## src/rtl/puf_soc_pkg.sv

```systemverilog
`default_nettype none
// ============================================================================
// Module      : puf_soc_pkg
// Description : Shared definitions for the RO-PUF controller: FSM state
//               encoding, challenge-byte field positions, default parameter
//               values and challenge-byte helper functions.
// Revision    : 1.0 - initial release
// ============================================================================
package puf_soc_pkg;

    // Default parameter values for the controller.
    localparam int C_PUF_LENGTH_DEF    = 16;
    localparam int C_RESP_BITS_DEF     = 8;
    localparam int C_CNT_WIDTH_DEF     = 16;
    localparam int C_SETTLE_CYCLES_DEF = 16;
    localparam int C_WINDOW_CYCLES_DEF = 1024;

    // Challenge byte k = {idx_a[7:4], idx_b[3:0]}.
    localparam int C_IDX_W     = 4;
    localparam int C_IDX_A_LSB = 4;
    localparam int C_IDX_B_LSB = 0;

    typedef enum logic [2:0] {
        ST_IDLE   = 3'd0,
        ST_SETTLE = 3'd1,
        ST_COUNT  = 3'd2,
        ST_DRAIN  = 3'd3,
        ST_CMP    = 3'd4,
        ST_DONE   = 3'd5
    } state_t;

    function automatic logic [C_IDX_W-1:0] chal_idx_a(input logic [7:0] b);
        return b[C_IDX_A_LSB +: C_IDX_W];
    endfunction

    function automatic logic [C_IDX_W-1:0] chal_idx_b(input logic [7:0] b);
        return b[C_IDX_B_LSB +: C_IDX_W];
    endfunction

    // A challenge byte is usable only if it names two distinct, existing ROs.
    function automatic logic byte_legal(input logic [7:0] b, input int unsigned len);
        return (chal_idx_a(b) != chal_idx_b(b)) &&
               (32'(chal_idx_a(b)) < len) &&
               (32'(chal_idx_b(b)) < len);
    endfunction

endpackage
`default_nettype wire

```

## src/rtl/puf_soc_ro_counter.sv

```systemverilog
`default_nettype none
// ============================================================================
// Module      : puf_soc_ro_counter
// Description : Two-flop synchroniser, rising-edge detector and saturating
//               edge counter for one asynchronous ring-oscillator signal.
// Ports       : i_clk, i_rst (async, active-high)
//               i_ro      - asynchronous RO output
//               i_clr     - synchronous clear of the count (wins over enable)
//               i_cnt_en  - count synchronised rising edges while high
//               o_cnt     - current count, saturates at all-ones
// Revision    : 1.0 - initial release
// ============================================================================
module puf_soc_ro_counter
    import puf_soc_pkg::*;
#(
    parameter int CNT_WIDTH = C_CNT_WIDTH_DEF
) (
    input  logic                 i_clk,
    input  logic                 i_rst,
    input  logic                 i_ro,
    input  logic                 i_clr,
    input  logic                 i_cnt_en,
    output logic [CNT_WIDTH-1:0] o_cnt
);

    logic [1:0]           sync_q;
    logic                 prev_q;
    logic [CNT_WIDTH-1:0] cnt_q;
    logic                 w_rise;

    assign w_rise = sync_q[1] & ~prev_q;
    assign o_cnt  = cnt_q;

    // The synchroniser keeps running outside the count window so that edges
    // already in flight when the window closes are still seen during drain.
    always_ff @(posedge i_clk or posedge i_rst) begin
        if (i_rst) begin
            sync_q <= '0;
            prev_q <= 1'b0;
            cnt_q  <= '0;
        end else begin
            sync_q <= {sync_q[0], i_ro};
            prev_q <= sync_q[1];
            if (i_clr) begin
                cnt_q <= '0;
            end else if (i_cnt_en && w_rise && (cnt_q != '1)) begin
                cnt_q <= cnt_q + CNT_WIDTH'(1);
            end
        end
    end

endmodule
`default_nettype wire

```

## src/rtl/puf_soc_ro_ctrl.sv

```systemverilog
`default_nettype none
// ============================================================================
// Module      : puf_soc_ro_ctrl
// Description : Ring-oscillator PUF controller. For each challenge byte it
//               enables two ROs, lets them settle, counts their edges over a
//               fixed window and writes one response bit (cnt_a > cnt_b).
//               Illegal challenge bytes (same RO twice or index out of range)
//               produce a 0 bit and set the sticky o_err flag.
// Ports       : i_clk, i_rst (async, active-high), i_start (start pulse)
//               i_chal   [8*RESP_BITS] - byte k = {idx_a, idx_b} for bit k
//               i_puf_ro [PUF_LENGTH]  - asynchronous RO outputs
//               o_puf_en [PUF_LENGTH]  - RO enables (at most two high)
//               o_busy, o_done (1-cycle pulse), o_resp [RESP_BITS], o_err
//               o_dbg_cnt_a/b [CNT_WIDTH] - only with PUF_SOC_RO_CTRL_DBG_EN
// Options     : define PUF_SOC_RO_CTRL_DBG_EN to expose the counts captured
//               in the compare state.
// Notes       : indices are 4 bits wide, so PUF_LENGTH is at most 16.
// Revision    : 1.0 - initial release
// ============================================================================
module puf_soc_ro_ctrl
    import puf_soc_pkg::*;
#(
    parameter int PUF_LENGTH    = C_PUF_LENGTH_DEF,
    parameter int RESP_BITS     = C_RESP_BITS_DEF,
    parameter int CNT_WIDTH     = C_CNT_WIDTH_DEF,
    parameter int SETTLE_CYCLES = C_SETTLE_CYCLES_DEF,
    parameter int WINDOW_CYCLES = C_WINDOW_CYCLES_DEF
) (
    input  logic                   i_clk,
    input  logic                   i_rst,
    input  logic                   i_start,
    input  logic [8*RESP_BITS-1:0] i_chal,
    input  logic [PUF_LENGTH-1:0]  i_puf_ro,
    output logic [PUF_LENGTH-1:0]  o_puf_en,
    output logic                   o_busy,
    output logic                   o_done,
    output logic [RESP_BITS-1:0]   o_resp,
    output logic                   o_err
`ifdef PUF_SOC_RO_CTRL_DBG_EN
    ,
    output logic [CNT_WIDTH-1:0]   o_dbg_cnt_a,
    output logic [CNT_WIDTH-1:0]   o_dbg_cnt_b
`endif
);

    localparam int KW      = (RESP_BITS > 1) ? $clog2(RESP_BITS) : 1;
    localparam int TMR_MAX = (SETTLE_CYCLES > WINDOW_CYCLES) ? SETTLE_CYCLES : WINDOW_CYCLES;
    localparam int TMR_W   = $clog2(TMR_MAX + 1);

    state_t                 state_q;
    logic [8*RESP_BITS-1:0] chal_q;
    logic [KW-1:0]          k_q;
    logic [TMR_W-1:0]       tmr_q;
    logic [C_IDX_W-1:0]     idx_a_q;
    logic [C_IDX_W-1:0]     idx_b_q;
    logic                   legal_q;
    logic [PUF_LENGTH-1:0]  puf_en_q;
    logic                   busy_q;
    logic                   done_q;
    logic [RESP_BITS-1:0]   resp_q;
    logic                   err_q;

    logic                   w_last;
    logic [KW-1:0]          w_k_nxt;
    logic [7:0]             w_nxt_byte;
    logic                   w_nxt_legal;
    logic [PUF_LENGTH-1:0]  w_nxt_mask;
    logic                   w_ro_a;
    logic                   w_ro_b;
    logic                   w_cnt_clr;
    logic                   w_cnt_en;
    logic [CNT_WIDTH-1:0]   w_cnt_a;
    logic [CNT_WIDTH-1:0]   w_cnt_b;

    // Decode of the byte for the bit about to start: byte 0 straight from the
    // input when a run is accepted, otherwise the next latched byte.
    always_comb begin
        w_last  = (k_q == KW'(RESP_BITS - 1));
        w_k_nxt = w_last ? '0 : k_q + KW'(1);
        if (state_q == ST_IDLE) begin
            w_nxt_byte = i_chal[7:0];
        end else begin
            w_nxt_byte = chal_q[8*w_k_nxt +: 8];
        end
        w_nxt_legal = byte_legal(w_nxt_byte, PUF_LENGTH);
        w_nxt_mask  = '0;
        w_ro_a      = 1'b0;
        w_ro_b      = 1'b0;
        for (int i = 0; i < PUF_LENGTH; i++) begin
            if (chal_idx_a(w_nxt_byte) == C_IDX_W'(i)) w_nxt_mask[i] = 1'b1;
            if (chal_idx_b(w_nxt_byte) == C_IDX_W'(i)) w_nxt_mask[i] = 1'b1;
            if (idx_a_q == C_IDX_W'(i)) w_ro_a = i_puf_ro[i];
            if (idx_b_q == C_IDX_W'(i)) w_ro_b = i_puf_ro[i];
        end
    end

    assign w_cnt_clr = (state_q == ST_SETTLE);
    assign w_cnt_en  = (state_q == ST_COUNT) || (state_q == ST_DRAIN);

    puf_soc_ro_counter #(.CNT_WIDTH(CNT_WIDTH)) u_cnt_a (
        .i_clk    (i_clk),
        .i_rst    (i_rst),
        .i_ro     (w_ro_a),
        .i_clr    (w_cnt_clr),
        .i_cnt_en (w_cnt_en),
        .o_cnt    (w_cnt_a)
    );

    puf_soc_ro_counter #(.CNT_WIDTH(CNT_WIDTH)) u_cnt_b (
        .i_clk    (i_clk),
        .i_rst    (i_rst),
        .i_ro     (w_ro_b),
        .i_clr    (w_cnt_clr),
        .i_cnt_en (w_cnt_en),
        .o_cnt    (w_cnt_b)
    );

`ifdef PUF_SOC_RO_CTRL_DBG_EN
    logic [CNT_WIDTH-1:0] dbg_a_q;
    logic [CNT_WIDTH-1:0] dbg_b_q;
    assign o_dbg_cnt_a = dbg_a_q;
    assign o_dbg_cnt_b = dbg_b_q;
`endif

    always_ff @(posedge i_clk or posedge i_rst) begin
        if (i_rst) begin
            state_q  <= ST_IDLE;
            chal_q   <= '0;
            k_q      <= '0;
            tmr_q    <= '0;
            idx_a_q  <= '0;
            idx_b_q  <= '0;
            legal_q  <= 1'b0;
            puf_en_q <= '0;
            busy_q   <= 1'b0;
            done_q   <= 1'b0;
            resp_q   <= '0;
            err_q    <= 1'b0;
`ifdef PUF_SOC_RO_CTRL_DBG_EN
            dbg_a_q  <= '0;
            dbg_b_q  <= '0;
`endif
        end else begin
            done_q <= 1'b0;
            case (state_q)
                ST_IDLE: begin
                    if (i_start) begin
                        chal_q  <= i_chal;
                        resp_q  <= '0;
                        err_q   <= 1'b0;
                        k_q     <= '0;
                        busy_q  <= 1'b1;
                        tmr_q   <= '0;
                        idx_a_q <= chal_idx_a(w_nxt_byte);
                        idx_b_q <= chal_idx_b(w_nxt_byte);
                        legal_q <= w_nxt_legal;
                        // Illegal bits skip straight to compare.
                        if (w_nxt_legal) begin
                            state_q  <= ST_SETTLE;
                            puf_en_q <= w_nxt_mask;
                        end else begin
                            state_q  <= ST_CMP;
                        end
                    end
                end
                ST_SETTLE: begin
                    if (tmr_q == TMR_W'(SETTLE_CYCLES - 1)) begin
                        tmr_q   <= '0;
                        state_q <= ST_COUNT;
                    end else begin
                        tmr_q <= tmr_q + TMR_W'(1);
                    end
                end
                ST_COUNT: begin
                    if (tmr_q == TMR_W'(WINDOW_CYCLES - 1)) begin
                        tmr_q    <= '0;
                        puf_en_q <= '0;
                        state_q  <= ST_DRAIN;
                    end else begin
                        tmr_q <= tmr_q + TMR_W'(1);
                    end
                end
                ST_DRAIN: begin
                    // Two cycles let edges still in the synchronisers land.
                    if (tmr_q == TMR_W'(1)) begin
                        tmr_q   <= '0;
                        state_q <= ST_CMP;
                    end else begin
                        tmr_q <= tmr_q + TMR_W'(1);
                    end
                end
                ST_CMP: begin
                    resp_q[k_q] <= legal_q && (w_cnt_a > w_cnt_b);
                    if (!legal_q) begin
                        err_q <= 1'b1;
                    end
`ifdef PUF_SOC_RO_CTRL_DBG_EN
                    dbg_a_q <= w_cnt_a;
                    dbg_b_q <= w_cnt_b;
`endif
                    if (w_last) begin
                        state_q <= ST_DONE;
                    end else begin
                        k_q     <= w_k_nxt;
                        tmr_q   <= '0;
                        idx_a_q <= chal_idx_a(w_nxt_byte);
                        idx_b_q <= chal_idx_b(w_nxt_byte);
                        legal_q <= w_nxt_legal;
                        if (w_nxt_legal) begin
                            state_q  <= ST_SETTLE;
                            puf_en_q <= w_nxt_mask;
                        end else begin
                            state_q  <= ST_CMP;
                        end
                    end
                end
                ST_DONE: begin
                    done_q  <= 1'b1;
                    busy_q  <= 1'b0;
                    state_q <= ST_IDLE;
                end
                default: begin
                    state_q  <= ST_IDLE;
                    busy_q   <= 1'b0;
                    puf_en_q <= '0;
                end
            endcase
        end
    end

    assign o_puf_en = puf_en_q;
    assign o_busy   = busy_q;
    assign o_done   = done_q;
    assign o_resp   = resp_q;
    assign o_err    = err_q;

endmodule
`default_nettype wire

```

## config.mk

```make
export PLATFORM = ihp-sg13g2
export DESIGN_NAME = puf_soc_ro_ctrl
export DESIGN_NICKNAME = d
export VERILOG_FILES = /design/src/rtl/puf_soc_pkg.sv /design/src/rtl/puf_soc_ro_counter.sv /design/src/rtl/puf_soc_ro_ctrl.sv
export SDC_FILE = /design/constraint.sdc
export NUM_CORES = 1
export LEC_CHECK = 0
export ABC_AREA = 1
export BUFFER_PORTS_ARGS = -buffer_cell sg13g2_buf_2
export CAP_MARGIN = 40
export CORE_ASPECT_RATIO = 1.4
export CORE_MARGIN = 24
export CORE_UTILIZATION = 45
export DETAILED_ROUTE_END_ITERATION = 10
export PLACE_DENSITY = 0.71
export SYNTH_ARGS = -nofsm -noshare
export SYNTH_HDL_FRONTEND = slang
export SYNTH_SLANG_ARGS = --single-unit
```

## constraint.sdc

```tcl
create_clock -name i_clk -period 6.75 [get_ports i_clk]
set_input_delay 1.0125 -clock i_clk [delete_from_list [all_inputs] [get_ports i_clk]]
set_output_delay 1.0125 -clock i_clk [all_outputs]
set_load 0.02 [all_outputs]
```

==> results of run 1 <==
==> cells by family after synthesis <==
group / Yosys count / synth area share [%]
AOI/OAI and AO/OA: 121 / 8.27
xor gates and xnor gates: 6 / 0.583
buffers and inverters: 139 / 6.44
DFF: 155 / 50.8
muxes: 57 / 6.92
and+or+nand+nor: 490 / 27.0
==> cell type report <==
type / count / share of cell area (%)
clock buffers: 49 / 8.57
inverters: 99 / 3.10
multi-input cells: 674 / 36.4
flip-flops and latches: 155 / 43.3
repair buffers: 179 / 8.53
clock inverters: 5 / 0.155
==> per-stage QoR <==
| step | setup WS, ns | hold slack [ns] |
|---|---|---|
| CTS | 4.27 | 0.194 |
| detailed placement | 4.04 | 0.191 |
| finish | 4.26 | 0.194 |
| global placement | 4.08 | 0.186 |
| floorplan | 2.89 | 0.184 |
| global route | 3.98 | 0.194 |
==> report_power, final <==
part | internal (mW) | total (mW) | switching [mW]
clock | 0.704 | 1.02 | 0.310
sequential | 1.27 | 1.30 | 0.0260
combinational | 0.0568 | 0.138 | 0.0812
==> worst max-delay path, cell delays in order, from the launching register on <==
cell,delay [ns]
dfrbpq_1,0.21
nand2_1,0.10
inv_1,0.15
nor2_1,0.06
nor2_1,0.14
buf_1,0.20
nand4_1,0.29
nand3_1,0.09
nand2_1,0.17
xor2_1,0.15
nor2_1,0.11
nand3_1,0.21
buf_1,0.18
buf_1,0.17
nand3_1,0.08
nand2_1,0.06
==> layout by cell type, fill, tap and decap left out, types with 3 or more instances in the layout <==
cell type	instances
buf_16	16
nand4_1	15
nand3_1	80
dfrbpq_1	155
inv_2	3
buf_1	70
nand2_1	182
nor3_1	36
nand2_2	25
o21ai_1	34
xor2_1	4
inv_1	101
a221oi_1	11
nor2_1	116
nor3_2	3
nor2b_1	14
buf_2	109
buf_8	33
mux2_1	57
nand2b_1	4
a21oi_1	33
a22oi_1	42
nor4_1	8
==> layer usage <==
layer / up-vias / part of all wire (%) / track usage, %
Metal4: 2 / 5.7 / 0.471
Metal5: - / 0.010 / 0
Metal1: 3766 / - / -
Metal2: 3201 / 55 / 20.1
Metal3: 217 / 40 / 10.6
==> sequential cells by signal (all words and copies together) (netlist names), 2 cells and up <==
signal	cells
chal_q	64
idx_a_q	4
idx_b_q	4
k_q	3
o_puf_en	16
o_resp	8
state_q	3
tmr_q	11
u_cnt_a.o_cnt	16
u_cnt_a.sync_q	2
u_cnt_b.o_cnt	16
u_cnt_b.sync_q	2
==> synthesized netlist by cell type (all sizes together) <==
library cell	n
and3	1
xnor2	2
buf	40
or4	1
a21oi	33
nand3b	2
dfrbpq	155
nor3	39
o21ai	34
xor2	4
nor2	117
nand3	80
nand4	15
inv	99
a22oi	42
a21o	1
nand2b	4
nor2b	14
and2	2
nor4	8
mux2	57
nand2	207
a221oi	11
==> final timing paths <==
path | start | end | depth (start not counted)
max | k_q[1] | o_puf_en[4] | 15
min in group asynchronous | i_rst | idx_a_q[3] | 2
min reg2reg | u_cnt_a.sync_q[0] | u_cnt_a.sync_q[1] | 0
max reg2reg | k_q[1] | o_puf_en[4] | 15
max in group asynchronous | i_rst | chal_q[37] | 8
min | u_cnt_a.sync_q[0] | u_cnt_a.sync_q[1] | 0
==> results by group, run 1 <==
Outcome
  • Outcome: complete, but fails checks
  • Violated checks: fanout limit

GRT
  • Vias in the first global route: around 7200
  • Initial antenna violation count: 0
  • Total gr overflow: 0
  • Total Routing Usage GR: 7.50%
  • First-pass GRT wire length: 47.1 mm
  • Largest net degree at the start of global routing: 17

Hold path
  • Hold Crit Class: reg2reg

Pwr
  • Peak VDD IR: 1600 uV
  • Leakage: approximately 1000 nW
  • Power, Total: 2.45 mW
  • Pwr per Cell Area: 140 mW/mm^2

Critical path
  • Critical Path AT: roughly 2.7 ns
  • CP Launch Type: flop
  • R2r setup slk: 4.26 ns
  • Critical Path End Type: flop
  • Req. time, crit path: ~7 ns
  • WS Path Type: reg2reg
  • Largest fanout on the critical path: 8

Synth
  • Synthesized net count: 1051
  • Synth unique cells: 31
  • Synth top area share: 50.8%
  • Register area share after synthesis: 50.8%
  • Yosys warning count: 1
  • Avg Cell Area, Syn: 15.4 sq um
  • Seq cells post-synth: around 160
  • Synth area leaders: dfrbpq_1 51%, nand2_1 8.8%, mux2_1 6.9%
  • Cell taking the most area after synthesis: dfrbpq_1
  • Cells after synthesis: about 970
  • Synth Cell Area: 0.0149 sq mm

CTS
  • Resized cells post-CTS: 0
  • Post-cts hold buffer count: 0
  • CTS H-tree depth: 5
  • CTS max path bufs: 3
  • CTS Buf Count: approximately 50
  • CTS tree: done
  • Clk slew on worst S/H paths: 0.03 ns
  • Postcts setup bufs: 0
  • CTS Sinks: about 160
  • Root Buffer: buf_8
  • Clock Latency Late Sink: about 0.37 ns

Timing
  • Finish-stage setup viols: 0
  • Final setup TNS: 0 ns
  • Clk_skew: 0.0158 ns
  • Hold Fails Final Rpt: 0
  • RSZ-0062 raised after global routing: false
  • Max Slew Vio Count: 0
  • F_max: 0.402 GHz
  • Tcrit/Tclk final: about 37%
  • Rel. slew slack: 83.0%
  • Clock period minus worst slack: 2.49 ns
  • Slew @ Worst Pin: 0.427 ns
  • Max-fanout violation count: 1

Final layout
  • Final instance count without filler cells: 1161
  • Share of layout cells above drive strength 1: 16.4%
  • Layout Utilization: 54.0%
  • Number of diodes: 0
  • Area of the multi-input gates: 0.00639 sq mm
  • Net count, final: around 1200
  • Filler cell count: 1791
  • Post-route cell area: 0.0176 sq mm
  • Register area: 0.00759 sq mm
  • Syn-to-layout area delta: 17.5%

Floorplanning
  • Core ar.: 0.0325 sq mm
  • Initial cell density of the core: 46.0%
  • Die Y: 264 um
  • Die area: 0.0533 sq mm
  • Num tapcells: 0
  • Die width: 202 um
  • Number of placement rows: 56
  • I/O Pins: 110

Drt
  • Initial drt markers: 421
  • 1st-pass router iterations: 5
  • Routed vias: 7186
  • DR WL/cell: 25.9 um
  • Via/cell ratio: between 6 and 7
  • DRC: 0
  • Metal3 WL: 12.0 mm
  • Final ANT Viol Nets: 0
  • DRT Wirelength: 30.1 mm
  • Metal2 wire length: 16.4 mm
  • DR WL Metal4: 1.71 mm

Place
  • Dpl cell area: 0.0160 sq mm
  • PortBufs: 109
  • DP Wirelength: 23.9 mm
  • Dpl cells: about 1100
  • Placer Congestion: between 0.5 and 0.6

Run
  • Max-cap violations: 0
Note: power is estimated with default switching activity, not from simulation.
==> run 2, diff against run 1 <==
--- a/config.mk
+++ b/config.mk
@@ -12,7 +12,7 @@
 export CORE_MARGIN = 24
 export CORE_UTILIZATION = 45
 export DETAILED_ROUTE_END_ITERATION = 10
-export PLACE_DENSITY = 0.71
+export PLACE_DENSITY = 0.73
 export SYNTH_ARGS = -nofsm -noshare
 export SYNTH_HDL_FRONTEND = slang
 export SYNTH_SLANG_ARGS = --single-unit
==> constraint.sdc (replaced) <==
create_clock -name i_clk -period 2 [get_ports i_clk]
set_input_delay 0.3 -clock i_clk [delete_from_list [all_inputs] [get_ports i_clk]]
set_output_delay 0.3 -clock i_clk [all_outputs]
set_load 0.02 [all_outputs]
==> run 2 against run 1 <==
  * The flow still finishes with violations (fanout limit)
  * Via count grew 3.1%
  * Design area grew 2.1%
  * Count of clock-buffer cells in the layout is the same
  * Sequential share of layout area shrank 0.88 points
  * Non-clock buffer count grew 28
  * Combinational power grew to 3.5 times the previous value
  * Die area is the same
  * Highest routed layer is now Metal4
==> results by group, run 2 (synthesis results as in run 1) <==
Timing
  • Max Slew Vio Count: 0 (unchanged)
  • F_max: 0.530 GHz (was 0.402 GHz)
  • Finish-stage setup viols: 0 (unchanged)
  • Clock period minus worst slack: 1.89 ns (was 2.49 ns)
  • Rel. slew slack: 81.9% (was 83.0%)
  • Tcrit/Tclk final: 94.3% (was 36.9%)
  • Slew @ Worst Pin: 0.453 ns (was 0.427 ns)
  • Worst hold slack: 0.106 ns (was 0.194 ns)
  • Clk_skew: 0.00766 ns (was 0.0158 ns)
  • Hold Fails Final Rpt: 0 (unchanged)
  • Max-fanout violation count: 1 (unchanged)

Drt
  • Initial drt markers: 470 (was 421)
  • Routed vias: 7408 (was 7186)
  • Via/cell ratio: 6.23 (was 6.19)
  • Metal2 wire length: 17.8 mm (was 16.4 mm)
  • Final ANT Viol Nets: 0 (unchanged)
  • Metal3 WL: 12.0 mm (about the same)
  • DRC: 0 (unchanged)
  • DR WL/cell: 26.3 um (was 25.9 um)
  • DR WL Metal4: 1.51 mm (was 1.71 mm)
  • 1st-pass router iterations: 5 (unchanged)
  • DRT Wirelength: 31.3 mm (was 30.1 mm)

Critical path
  • Req. time, crit path: 2.24 ns (was 7.00 ns)
  • WS Path Type: reg2reg (unchanged)
  • CP Launch Type: flop (unchanged)
  • Largest fanout on the critical path: 8 (unchanged)
  • Critical Path AT: 2.13 ns (was 2.74 ns)
  • Critical Path End Type: flop (unchanged)

Final layout
  • Filler cell count: 1786 (was 1791)
  • Area of the multi-input gates: 0.00643 sq mm (was 0.00639 sq mm)
  • Net count, final: 1269 (was 1241)
  • Layout Utilization: 55.1% (was 54.0%)
  • Share of layout cells above drive strength 1: 18.4% (was 16.4%)
  • Biggest register: chal_q (unchanged)
  • Number of diodes: 0 (unchanged)
  • Commonest cells after routing, fill and taps aside: 181 x nand2_1, 155 x dfrbpq_1, 118 x buf_2 (was 182 x nand2_1, 155 x dfrbpq_1, 116 x nor2_1)
  • Commonest non-fill, non-tap cell in the layout: nand2_1 (unchanged)
  • Max FFs per register: 64 (unchanged)
  • Syn-to-layout area delta: 19.9% (was 17.5%)
  • Register area: 0.00759 sq mm (unchanged)

Outcome
  • Outcome: complete, but fails checks (unchanged)
  • Violated checks: fanout limit (unchanged)

CTS
  • CTS H-tree depth: 5 (unchanged)
  • Root Buffer: buf_8 (unchanged)
  • Clk slew on worst S/H paths: 0.03 ns (about the same)
  • CTS Buf Count: 49 (unchanged)
  • Clock Latency Late Sink: 0.36 ns (was 0.37 ns)
  • Post-cts hold buffer count: 0 (unchanged)
  • CTS Sinks: 155 (unchanged)
  • CTS tree: done (unchanged)
  • CTS max path bufs: 3 (unchanged)

Place
  • PortBufs: 109 (unchanged)
  • DP Wirelength: 24.5 mm (was 23.9 mm)
  • Placer Congestion: 0.529 (was 0.526)

GRT
  • Total Routing Usage GR: 7.76% (was 7.50%)
  • Largest net degree at the start of global routing: 17 (unchanged)
  • Vias in the first global route: 7322 (was 7235)
  • First-pass GRT wire length: 48.8 mm (was 47.1 mm)
  • Total gr overflow: 0 (unchanged)
  • Initial antenna violation count: 0 (unchanged)

Floorplanning
  • Initial cell density of the core: 46.0% (unchanged)
  • Die area: 0.0533 sq mm (unchanged)
  • I/O Pins: 110 (unchanged)
  • Core ar.: 0.0325 sq mm (unchanged)
  • Num tapcells: 0 (unchanged)
  • Die Y: 264 um (unchanged)
  • Die width: 202 um (unchanged)
  • Number of placement rows: 56 (unchanged)

Pwr
  • Internal Power: 6.87 mW (was 2.03 mW)
  • Sequential Power Share: 52.9% (about the same)
  • Pwr per Cell Area: 462 mW/mm^2 (was 140 mW/mm^2)
  • Peak VDD IR: 39100 uV (was 1600 uV)
  • Leakage: 1020 nW (was 1040 nW)
  • Switching part of the total power: 17.0% (about the same)
  • Clock power share: 41.3% (was 41.4%)
  • Sw Pwr: 1.41 mW (was 418 uW)
  • Combinational power share: 5.8% (was 5.6%)

Hold path
  • Hold Crit Class: in2reg (was reg2reg)

Run
  • Max-cap violations: 0 (unchanged)
-- run 2: area by class of cell --
| class | count | area share [%] |
|---|---|---|
| clock buffer | 49 | 8.39 |
| clock inverter | 5 | 0.152 |
| sequential | 155 | 42.4 |
| timing repair buffer | 207 | 10.1 |
| multi-input combinational | 674 | 35.9 |
| inverter | 99 | 3.05 |
-- run 2: power by group through the flow --
stage / combinational, mW / sequential [mW] / clock (mW)
after floorplan: 0.340 / 4.38 / 0
after global placement: 0.462 / 4.40 / 0
after detailed placement: 0.471 / 4.40 / 0
after CTS: 0.475 / 4.37 / 3.45
after global routing: 0.536 / 4.39 / 3.58
final: 0.479 / 4.38 / 3.42
-- run 2: worst max-delay path: stages, from the launching register on --
cell and delay [ns]:
dfrbpq_1 0.21, inv_1 0.07, nor2_1 0.12, buf_4 0.16
buf_2 0.14, a22oi_1 0.13, nand3_1 0.08, nand3_1 0.07
o21ai_1 0.08, xor2_1 0.10, nor2_1 0.09, nand3_1 0.10
buf_4 0.10, nand2_2 0.06, buf_1 0.13, nand2_1 0.07
nand2_1 0.04
-- run 2: worst paths after layout --
path	start	end	slack (ns)	cells after the start
setup / recovery	k_q[0]	o_puf_en[1]	0.11	16
hold / removal	i_chal[55]	chal_q[55]	0.11	3
setup reg to reg	k_q[0]	o_puf_en[1]	0.11	16
hold reg to reg	u_cnt_a.sync_q[0]	u_cnt_a.sync_q[1]	0.20	0
max in group asynchronous	i_rst	u_cnt_b.o_cnt[14]	1.17	5
min in group asynchronous	i_rst	chal_q[16]	0.35	3
-- run 2: repair_timing --
action	CTS	global route
setup buffers	1	1
setup endpoints to repair	14	19
pin swaps	0	3
resized for setup	1	16
-- run 2: layer usage --
| layer | track usage [%] | part of all wire, % | up-vias |
|---|---|---|---|
| Metal3 | 10.6 | 38 | 255 |
| Metal1 | - | - | 3820 |
| Metal4 | 0.207 | 4.8 | 0 |
| Metal2 | 21.5 | 57 | 3333 |
| Metal5 | 0 | 0 | - |
-- run 2: stage by stage --
step	power [mW]	std cells	worst slack [ns]	area [sq um]	TNS, ns
after floorplan	4.72	968	0.146	14900	0
after global placement	4.87	1133	0.0841	16300	0
after detailed placement	4.87	1133	0.0496	16300	0
after CTS	8.30	1188	0.0465	17900	0
after global routing	8.50	1189	-0.0259	17900	-0.151
final	8.28	1189	0.113	17900	0
==> run 3, diff against run 2 <==
--- a/config.mk
+++ b/config.mk
@@ -10,9 +10,9 @@
 export CAP_MARGIN = 40
 export CORE_ASPECT_RATIO = 1.4
 export CORE_MARGIN = 24
-export CORE_UTILIZATION = 45
+export CORE_UTILIZATION = 35
 export DETAILED_ROUTE_END_ITERATION = 10
-export PLACE_DENSITY = 0.73
+export PLACE_DENSITY = 0.6
 export SYNTH_ARGS = -nofsm -noshare
 export SYNTH_HDL_FRONTEND = slang
 export SYNTH_SLANG_ARGS = --single-unit
==> run 3 against run 2 <==
  * Hold slack worse by 0.0074 ns
  * Non-clock buffer count is 20 higher
  * Cell count is 1.7% higher
  * Count of clock-buffer cells in the layout stayed put
  * Sequential share of layout area is 0.33 points lower
  * The run still ends with fanout limit unresolved
  * Highest routed layer unchanged
  * Largest power group unchanged
  * Wire length is 2.8% higher
==> results by group, run 3 (synthesis results as in run 1) <==
Critical path
  • CP Launch Type: flop (unchanged)
  • Critical Path AT: 2.05 ns (was 2.13 ns)
  • WS Path Type: reg2reg (unchanged)
  • Req. time, crit path: 2.25 ns (was 2.24 ns)
  • Largest fanout on the critical path: 8 (unchanged)
  • Critical Path End Type: flop (unchanged)

Final layout
  • Biggest register: chal_q (unchanged)
  • Max FFs per register: 64 (unchanged)
  • Commonest cells after routing, fill and taps aside: 181 x nand2_1, 154 x dfrbpq_1, 122 x buf_2 (was 181 x nand2_1, 155 x dfrbpq_1, 118 x buf_2)
  • Number of diodes: 0 (unchanged)
  • Final instance count without filler cells: 1209 (was 1189)
  • Commonest non-fill, non-tap cell in the layout: nand2_1 (unchanged)
  • Share of layout cells above drive strength 1: 18.4% (about the same)
  • Net count, final: 1289 (was 1269)
  • Syn-to-layout area delta: 20.9% (was 19.9%)

GRT
  • Total Routing Usage GR: 6.71% (was 7.76%)
  • Total gr overflow: 0 (unchanged)
  • Initial antenna violation count: 0 (unchanged)
  • Vias in the first global route: 7372 (was 7322)
  • First-pass GRT wire length: 50.2 mm (was 48.8 mm)
  • Largest net degree at the start of global routing: 17 (unchanged)

Floorplanning
  • Die width: 223 um (was 202 um)
  • Die area: 0.0651 sq mm (was 0.0533 sq mm)
  • Core ar.: 0.0422 sq mm (was 0.0325 sq mm)
  • Die Y: 293 um (was 264 um)
  • Number of placement rows: 64 (was 56)
  • Num tapcells: 0 (unchanged)
  • I/O Pins: 110 (unchanged)
  • Initial cell density of the core: 35.5% (was 46.0%)

CTS
  • CTS Sinks: 155 (unchanged)
  • CTS Buf Count: 49 (unchanged)
  • Clock Latency Late Sink: 0.37 ns (was 0.36 ns)
  • CTS H-tree depth: 5 (unchanged)
  • Root Buffer: buf_8 (unchanged)
  • Post-cts hold buffer count: 0 (unchanged)
  • CTS tree: done (unchanged)
  • CTS max path bufs: 3 (unchanged)
  • Clk slew on worst S/H paths: 0.03 ns (about the same)

Drt
  • Final ANT Viol Nets: 0 (unchanged)
  • DR WL Metal4: 1.24 mm (was 1.51 mm)
  • Metal2 wire length: 18.4 mm (was 17.8 mm)
  • Routed vias: 7363 (was 7408)
  • DRC: 0 (unchanged)
  • Via/cell ratio: 6.09 (was 6.23)
  • Metal3 WL: 12.6 mm (was 12.0 mm)
  • 1st-pass router iterations: 4 (was 5)
  • DRT Wirelength: 32.2 mm (was 31.3 mm)
  • DR WL/cell: 26.6 um (was 26.3 um)
  • Initial drt markers: 494 (was 470)

Timing
  • Hold Fails Final Rpt: 0 (unchanged)
  • Max-fanout violation count: 1 (unchanged)
  • Slew @ Worst Pin: 0.462 ns (was 0.453 ns)
  • Clk_skew: 0.00578 ns (was 0.00766 ns)
  • Clock period minus worst slack: 1.81 ns (was 1.89 ns)
  • Max Slew Vio Count: 0 (unchanged)
  • Finish-stage setup viols: 0 (unchanged)
  • Tcrit/Tclk final: 90.3% (was 94.3%)
  • Rel. slew slack: 81.6% (was 81.9%)
  • F_max: 0.554 GHz (was 0.530 GHz)

Pwr
  • Peak VDD IR: 11300 uV (was 39100 uV)
  • Power, Total: 8.29 mW (was 8.28 mW)
  • Leakage: 1600 nW (was 1020 nW)
  • Pwr per Cell Area: 459 mW/mm^2 (was 462 mW/mm^2)

Place
  • PortBufs: 109 (unchanged)
  • DP Wirelength: 26.0 mm (was 24.5 mm)
  • Placer Congestion: 0.528 (was 0.529)
  • Dpl cells: 1144 (was 1133)

Outcome
  • Violated checks: fanout limit (unchanged)
  • Outcome: complete, but fails checks (unchanged)

Run
  • Max-cap violations: 0 (unchanged)

Hold path
  • Hold Crit Class: in2reg (unchanged)
-- run 3: cell count changes in the layout (fill, tap and decap cells not counted), sizes merged --
cell | previous run | this run
buf | 256 | 276
-- run 3: power breakdown --
| part | switching (mW) | internal, mW | total (mW) |
|---|---|---|---|
| sequential | 0.0815 | 4.29 | 4.37 |
| combinational | 0.281 | 0.201 | 0.482 |
| clock | 1.05 | 2.38 | 3.43 |
| total | 1.42 | 6.87 | 8.29 |
-- run 3: final cells by class --
| class | instances | area, sq um |
|---|---|---|
| multi-input combinational | 674 | 6430 |
| timing repair buffer | 227 | 1960 |
| inverter | 99 | 546 |
| fill | 2595 | 24100 |
| sequential | 155 | 7600 |
| clock inverter | 5 | 27.2 |
| clock buffer | 49 | 1500 |
-- run 3: critical path: stages, from the launching register on --
cell and delay, ns:
dfrbpq_1 0.22, nand2_1 0.12, nor2_2 0.11, nor2_2 0.08, buf_8 0.09, inv_2 0.07
nand4_1 0.12, nand3_1 0.06, nand2_1 0.11, xor2_1 0.13, nor2_1 0.09, nand3_1 0.10
buf_4 0.10, nand2_2 0.05, buf_2 0.12, nand2_1 0.06, nand2_1 0.04
-- run 3: worst paths after layout --
path                                   start  slack [ns]           endpoint  depth (start not counted)
max in group asynchronous              i_rst        1.19         chal_q[52]                          5
min in group asynchronous              i_rst        0.36             k_q[2]                          3
min reg2reg                u_cnt_a.sync_q[0]        0.20  u_cnt_a.sync_q[1]                          0
min                               i_chal[54]         0.1         chal_q[54]                          3
max reg2reg                           k_q[1]        0.19        o_puf_en[2]                         16
max                                   k_q[1]        0.19        o_puf_en[2]                         16
-- run 3: routing by layer --
metal,part of all wire [%],vias up,track usage [%]
Metal4,3.9,0,0.181
Metal5,0,-,0
Metal3,39,207,9.34
Metal2,57,3293,18.3
Metal1,-,3863,-
-- run 3: what timing repair did --
| action | CTS | global route |
|---|---|---|
| resized for setup | 0 | 16 |
| setup buffers | 0 | 11 |
| setup endpoints to repair | 0 | 25 |
-- run 3: per-stage QoR --
step / hold slack [ns] / worst slack, ns / setup TNS (ns) / instance area, sq um / utilization (%)
final: 0.0983 / 0.194 / 0 / 18100 / 42.9
after detailed placement: 0.191 / 0.0608 / 0 / 16400 / 38.9
after global placement: 0.190 / 0.115 / 0 / 16400 / 38.9
after floorplan: 0.184 / 0.146 / 0 / 14900 / -
after global routing: 0.0716 / -0.0184 / -0.0467 / 18100 / 42.9
after CTS: 0.0654 / 0.0265 / 0 / 17900 / 42.5
